### src/rtl/kanagawa_cycle_timer_pkg.sv
// Shared types for the kanagawa cycle timer.
package kanagawa_cycle_timer_pkg;

  typedef enum logic [1:0] {
    ST_IDLE = 2'd0,
    ST_RUN  = 2'd1,
    ST_DONE = 2'd2
  } state_e;

endpackage

### src/rtl/kanagawa_cycle_timer.sv
// Loadable down-counter with a done handshake and cancel.
// Define KANAGAWA_CYCLE_TIMER_RELOAD_EN to add auto_reload and a period register.
module kanagawa_cycle_timer
  import kanagawa_cycle_timer_pkg::*;
#(
  parameter int WIDTH = 32
) (
  input  logic             clk,
  input  logic             rst,
  input  logic             load_valid,
  input  logic [WIDTH-1:0] load_count,
  output logic             load_ready,
  input  logic             cancel,
`ifdef KANAGAWA_CYCLE_TIMER_RELOAD_EN
  input  logic             auto_reload,
`endif
  output logic             done_valid,
  input  logic             done_ready,
  output logic [WIDTH-1:0] count_out,
  output logic             busy
);

  state_e           state_q, state_d;
  logic [WIDTH-1:0] count_q, count_d;
`ifdef KANAGAWA_CYCLE_TIMER_RELOAD_EN
  logic [WIDTH-1:0] period_q, period_d;
`endif

  always_comb begin
    state_d = state_q;
    count_d = count_q;
`ifdef KANAGAWA_CYCLE_TIMER_RELOAD_EN
    period_d = period_q;
`endif
    case (state_q)
      ST_IDLE: begin
        count_d = '0;
        if (load_valid) begin
`ifdef KANAGAWA_CYCLE_TIMER_RELOAD_EN
          period_d = load_count;
`endif
          if (load_count == '0) begin
            state_d = ST_DONE;
          end else begin
            state_d = ST_RUN;
            count_d = load_count;
          end
        end
      end
      ST_RUN: begin
        // Count is >=1 while running; the <=1 test also keeps it from wrapping.
        if (count_q <= WIDTH'(1)) begin
          state_d = ST_DONE;
          count_d = '0;
        end else begin
          count_d = count_q - WIDTH'(1);
        end
      end
      ST_DONE: begin
        count_d = '0;
        if (done_ready) begin
`ifdef KANAGAWA_CYCLE_TIMER_RELOAD_EN
          if (!auto_reload) begin
            state_d = ST_IDLE;
          end else if (period_q == '0) begin
            state_d = ST_DONE;
          end else begin
            state_d = ST_RUN;
            count_d = period_q;
          end
`else
          state_d = ST_IDLE;
`endif
        end
      end
      default: begin
        state_d = ST_IDLE;
        count_d = '0;
      end
    endcase
    // Cancel overrides decrement, expiry and the done handshake.
    if (cancel && (state_q != ST_IDLE)) begin
      state_d = ST_IDLE;
      count_d = '0;
    end
  end

  always_ff @(posedge clk or negedge rst) begin
    if (!rst) begin
      state_q <= ST_IDLE;
      count_q <= '0;
    end else begin
      state_q <= state_d;
      count_q <= count_d;
    end
  end

`ifdef KANAGAWA_CYCLE_TIMER_RELOAD_EN
  always_ff @(posedge clk or negedge rst) begin
    if (!rst) period_q <= '0;
    else      period_q <= period_d;
  end
`endif

  assign load_ready = (state_q == ST_IDLE);
  assign done_valid = (state_q == ST_DONE);
  assign busy       = (state_q != ST_IDLE);
  assign count_out  = count_q;

endmodule

### config.mk
export PLATFORM = asap7
export DESIGN_NAME = kanagawa_cycle_timer
export DESIGN_NICKNAME = d
export VERILOG_FILES = /design/src/rtl/kanagawa_cycle_timer_pkg.sv /design/src/rtl/kanagawa_cycle_timer.sv
export SDC_FILE = /design/constraint.sdc
export NUM_CORES = 1
export LEC_CHECK = 0
export BUFFER_PORTS_ARGS = -buffer_cell BUFx2_ASAP7_75t_R
export CORE_ASPECT_RATIO = 0.7
export CORE_UTILIZATION = 50
export CORNER = WC
export CTS_BUF_LIST = BUFx8_ASAP7_75t_R
export DETAILED_ROUTE_END_ITERATION = 7
export PLACE_DENSITY_LB_ADDON = 0.08
export SLEW_MARGIN = 5
export SYNTH_ARGS = -nofsm -noshare
export SYNTH_HDL_FRONTEND = slang
export SYNTH_SLANG_ARGS = --single-unit
### constraint.sdc
# times in ps, capacitances in fF
create_clock -name clk -period 635 [get_ports clk]
set_input_delay 31.75 -clock clk [delete_from_list [all_inputs] [get_ports clk]]
set_output_delay 31.75 -clock clk [all_outputs]
set_load 3 [all_outputs]
==> run_results.csv <==
group,metric,value,unit
status,status,"completed",
timing,setup_viol,0,
timing,clock.fmax,2030,MHz
clocking,cts_tree,"done",
timing,period_share,77.5,%
cells_and_area,diodes,0,
worst_hold_path,min_to,"count_out[17]",
worst_hold_path,hold_depth,2,
detailed_routing,post_drt_wl_per_cell,2.02,um
setup_path,rr_worst_depth,6,
grt,track_usage,9.41,%
detailed_routing,drc,0,
timing,tightest_slew,242,ps
setup_path,critPathLaunchType,"register",
detailed_routing,first_pass_iters,4,
setup_path,path_delay_family,"simple AND/OR/NAND/NOR gates",
cells_and_area,syn_to_final_growth,25.6,%
logic_synthesis,syn_inst,250,
die,die_w,12.0,um
clocking,clk_pin_slew,21,ps
detailed_routing,vias,3025,
setup_path,r2r-end,"count_out[3]",
pwr,power.total,282,uW
timing,hold_violations,0,
die,die_area,108,um^2
clocking,cts_sinks,34,
clocking,cts_hold_buf,11,
cells_and_area,mostFrequentLayoutCell,"BUFx2",
grt,grt_pass1_vias,2699,
setup_path,path_cells,"AND4x1 > AND4x1 > AO31x2 > BUFx2 > NOR2x1 > OA21x2",
die,ios,72,
worst_hold_path,worstHoldStart,"load_count[17]",
clocking,insertion_delay,66,ps
grt,grt-ovfl-total,0,
cells_and_area,final_util,65.7,%
placed_design,port_buffers,71,
logic_synthesis,synth.distinct_cells,32,
detailed_routing,detail-route-antenna-nets,0,
logic_synthesis,syn_area_per_cell,0.140,um^2
setup_path,arrival,552,ps
clocking,cts_made_buffers,5,
pwr,power_density,6410,mW/mm^2
pwr,pwr-share-comb,60.0,%
detailed_routing,wl,833,um
timing,finalWorstSetupSlack,143,ps
cells_and_area,final_cell_mix,"85 x BUFx2, 36 x INVx1, 34 x DFFASRHQNx1, 34 x TIEHIx1, 24 x XNOR2x2",
timing,period_needed,492,ps
logic_synthesis,synth.cell_area,35.1,um^2
pwr,vdd_ir_drop_max,2260,uV
logic_synthesis,synthFlopType,"DFFASRHQNx1",
pwr,power_switching,120,uW
clocking,clock-root-buffer,"BUFx8",
pwr,p_int,162,uW
cells_and_area,fin_nets,400,
placed_design,dp_slack,152,ps
setup_path,critPathMaxStageDelay,115,ps
job,drv_cap,0,
pwr,p_leak,0.454,uW
timing,finClkSkew,3.29,ps
setup_path,path_buf_inv,1,
die,initial_core_util,52.3,%
grt,grt_pass1_wl,1300,um
timing,slew_headroom,24.4,%
pwr,p_seq_share,26.5,%
setup_path,reg2reg_slack,143,ps
die,die_height,9.01,um
clocking,post-cts-setup-buffer-count,0,
setup_path,criticalPathCategory,"register to register",
setup_path,worstReg2RegStart,"count_out[16]",
clocking,ctsLongestPathBuffers,2,
timing,rsz0062_at_grt,"no",
clocking,cts_max_level,2,
detailed_routing,initialDrtViolationCount,57,
timing,maxSlewViolCount,0,
clocking,post_cts_resized,0,
setup_path,cp.required,695,ps
worst_hold_path,min_path_type,"primary input to register",
die,rows,25,
setup_path,crit_path_frequent_cell,"AND4x1",
placed_design,dpl.hpwl,626,um
logic_synthesis,ys_ff_latch,34,
timing,setup-tns-final,0,ps
grt,grt_max_degree,35,
detailed_routing,vias_per_cell,7.32,
logic_synthesis,async_reset_ff_share,100,%
setup_path,cp_max_fo,16,
placed_design,routabilityCongestion,0.535,
cells_and_area,drive_gt1_share,46.8,%
logic_synthesis,ys.warnings.count,1,
setup_path,crit_slowest_cell,"DFFASRHQNx1",
logic_synthesis,yosysSeqAreaShare,36.7,%
pwr,switching_share,42.5,%
pwr,pwr-share-clk,13.5,%
setup_path,cp-end-kind,"register",
die,core,67.1,um^2
==> state kept, by name (all words and copies together), names as in the netlist <==
signal	flops
state_q	2
count_out	32
==> routing by layer <==
metal	routed length (um)	up-vias	GRT usage (%)
M3	349	256	16.2
M4	98	59	3.30
M6	0	0	0
M1	-	1091	-
M2	344	1619	23.8
M7	0	-	0
M5	40	0	2.97
==> cell families (layout without fill, tap and decap cells) <==
family	after synthesis	after routing	synth area share, %
DFF	34	34	36.7
and+or+nand+nor	85	85	24.1
xor gates and xnor gates	24	24	11.0
other	1	34	0.125
buffers and inverters	46	126	7.31
AOI/OAI and AO/OA	60	60	20.8
==> synth_stat cells, types with 2 or more instances <==
cell | instances | area (um^2)
OR2x2 | 4 | 0.350
AND3x1 | 14 | 1.22
NOR2x1 | 12 | 1.05
OR4x1 | 7 | 0.714
OA211x2 | 16 | 1.87
BUFx2 | 4 | 0.292
DFFASRHQNx1 | 34 | 12.9
AO21x1 | 3 | 0.262
OR5x1 | 2 | 0.233
AO22x1 | 4 | 0.525
AND5x1 | 7 | 0.816
OR3x2 | 2 | 0.204
AND4x1 | 20 | 2.04
INVx1 | 34 | 1.49
BUFx3 | 6 | 0.525
NAND2x1 | 8 | 0.700
NAND3x1 | 3 | 0.481
OA21x2 | 17 | 1.74
AO32x1 | 2 | 0.233
AOI21x1 | 4 | 0.467
XNOR2x2 | 24 | 3.85
AND2x2 | 4 | 0.350
AO22x2 | 10 | 1.46
==> final cells by class <==
cell class / instances / area, um^2
flip-flops and latches: 34 / 12.9
multi-input cells: 169 / 19.6
inverters: 34 / 1.49
clock buffers: 5 / 0.875
repair buffers: 85 / 6.20
fillers: 397 / 23.0
tie cells: 34 / 1.49
well taps: 50 / 1.46
clock inverters: 2 / 0.0875
==> through the flow <==
| step | hold WS, ps | instances | cell area [um^2] |
|---|---|---|---|
| final | 1.45 | 413 | 44.1 |
| after global routing | 0.401 | 413 | 44.1 |
| after CTS | 0.142 | 411 | 43.9 |
| after detailed placement | 69.9 | 393 | 42.2 |
| after global placement | 70.1 | 393 | 42.2 |
| after floorplan | 3.50 | 283 | 36.6 |
==> power by group through the flow <==
| stage | clock (uW) | combinational (uW) | sequential (uW) |
|---|---|---|---|
| finish | 38.2 | 169 | 74.7 |
| global route | 39.4 | 177 | 75.9 |
| CTS | 38.0 | 169 | 74.5 |
| detailed placement | 0 | 167 | 75.3 |
| global placement | 0 | 167 | 75.3 |
| floorplan | 0 | 141 | 71.6 |
==> worst max-delay path by stage <==
stage,depth (start not counted),from,end
5_1_grt,6,count_out[16],count_out[3]
3_3_place_gp,5,count_out[8],count_out[27]
2_1_floorplan,7,count_out[8],count_out[28]
6_report,6,count_out[16],count_out[3]
3_5_place_dp,6,count_out[16],count_out[3]
4_1_cts,6,count_out[16],count_out[3]
Note: power is estimated with default switching activity, not from simulation.
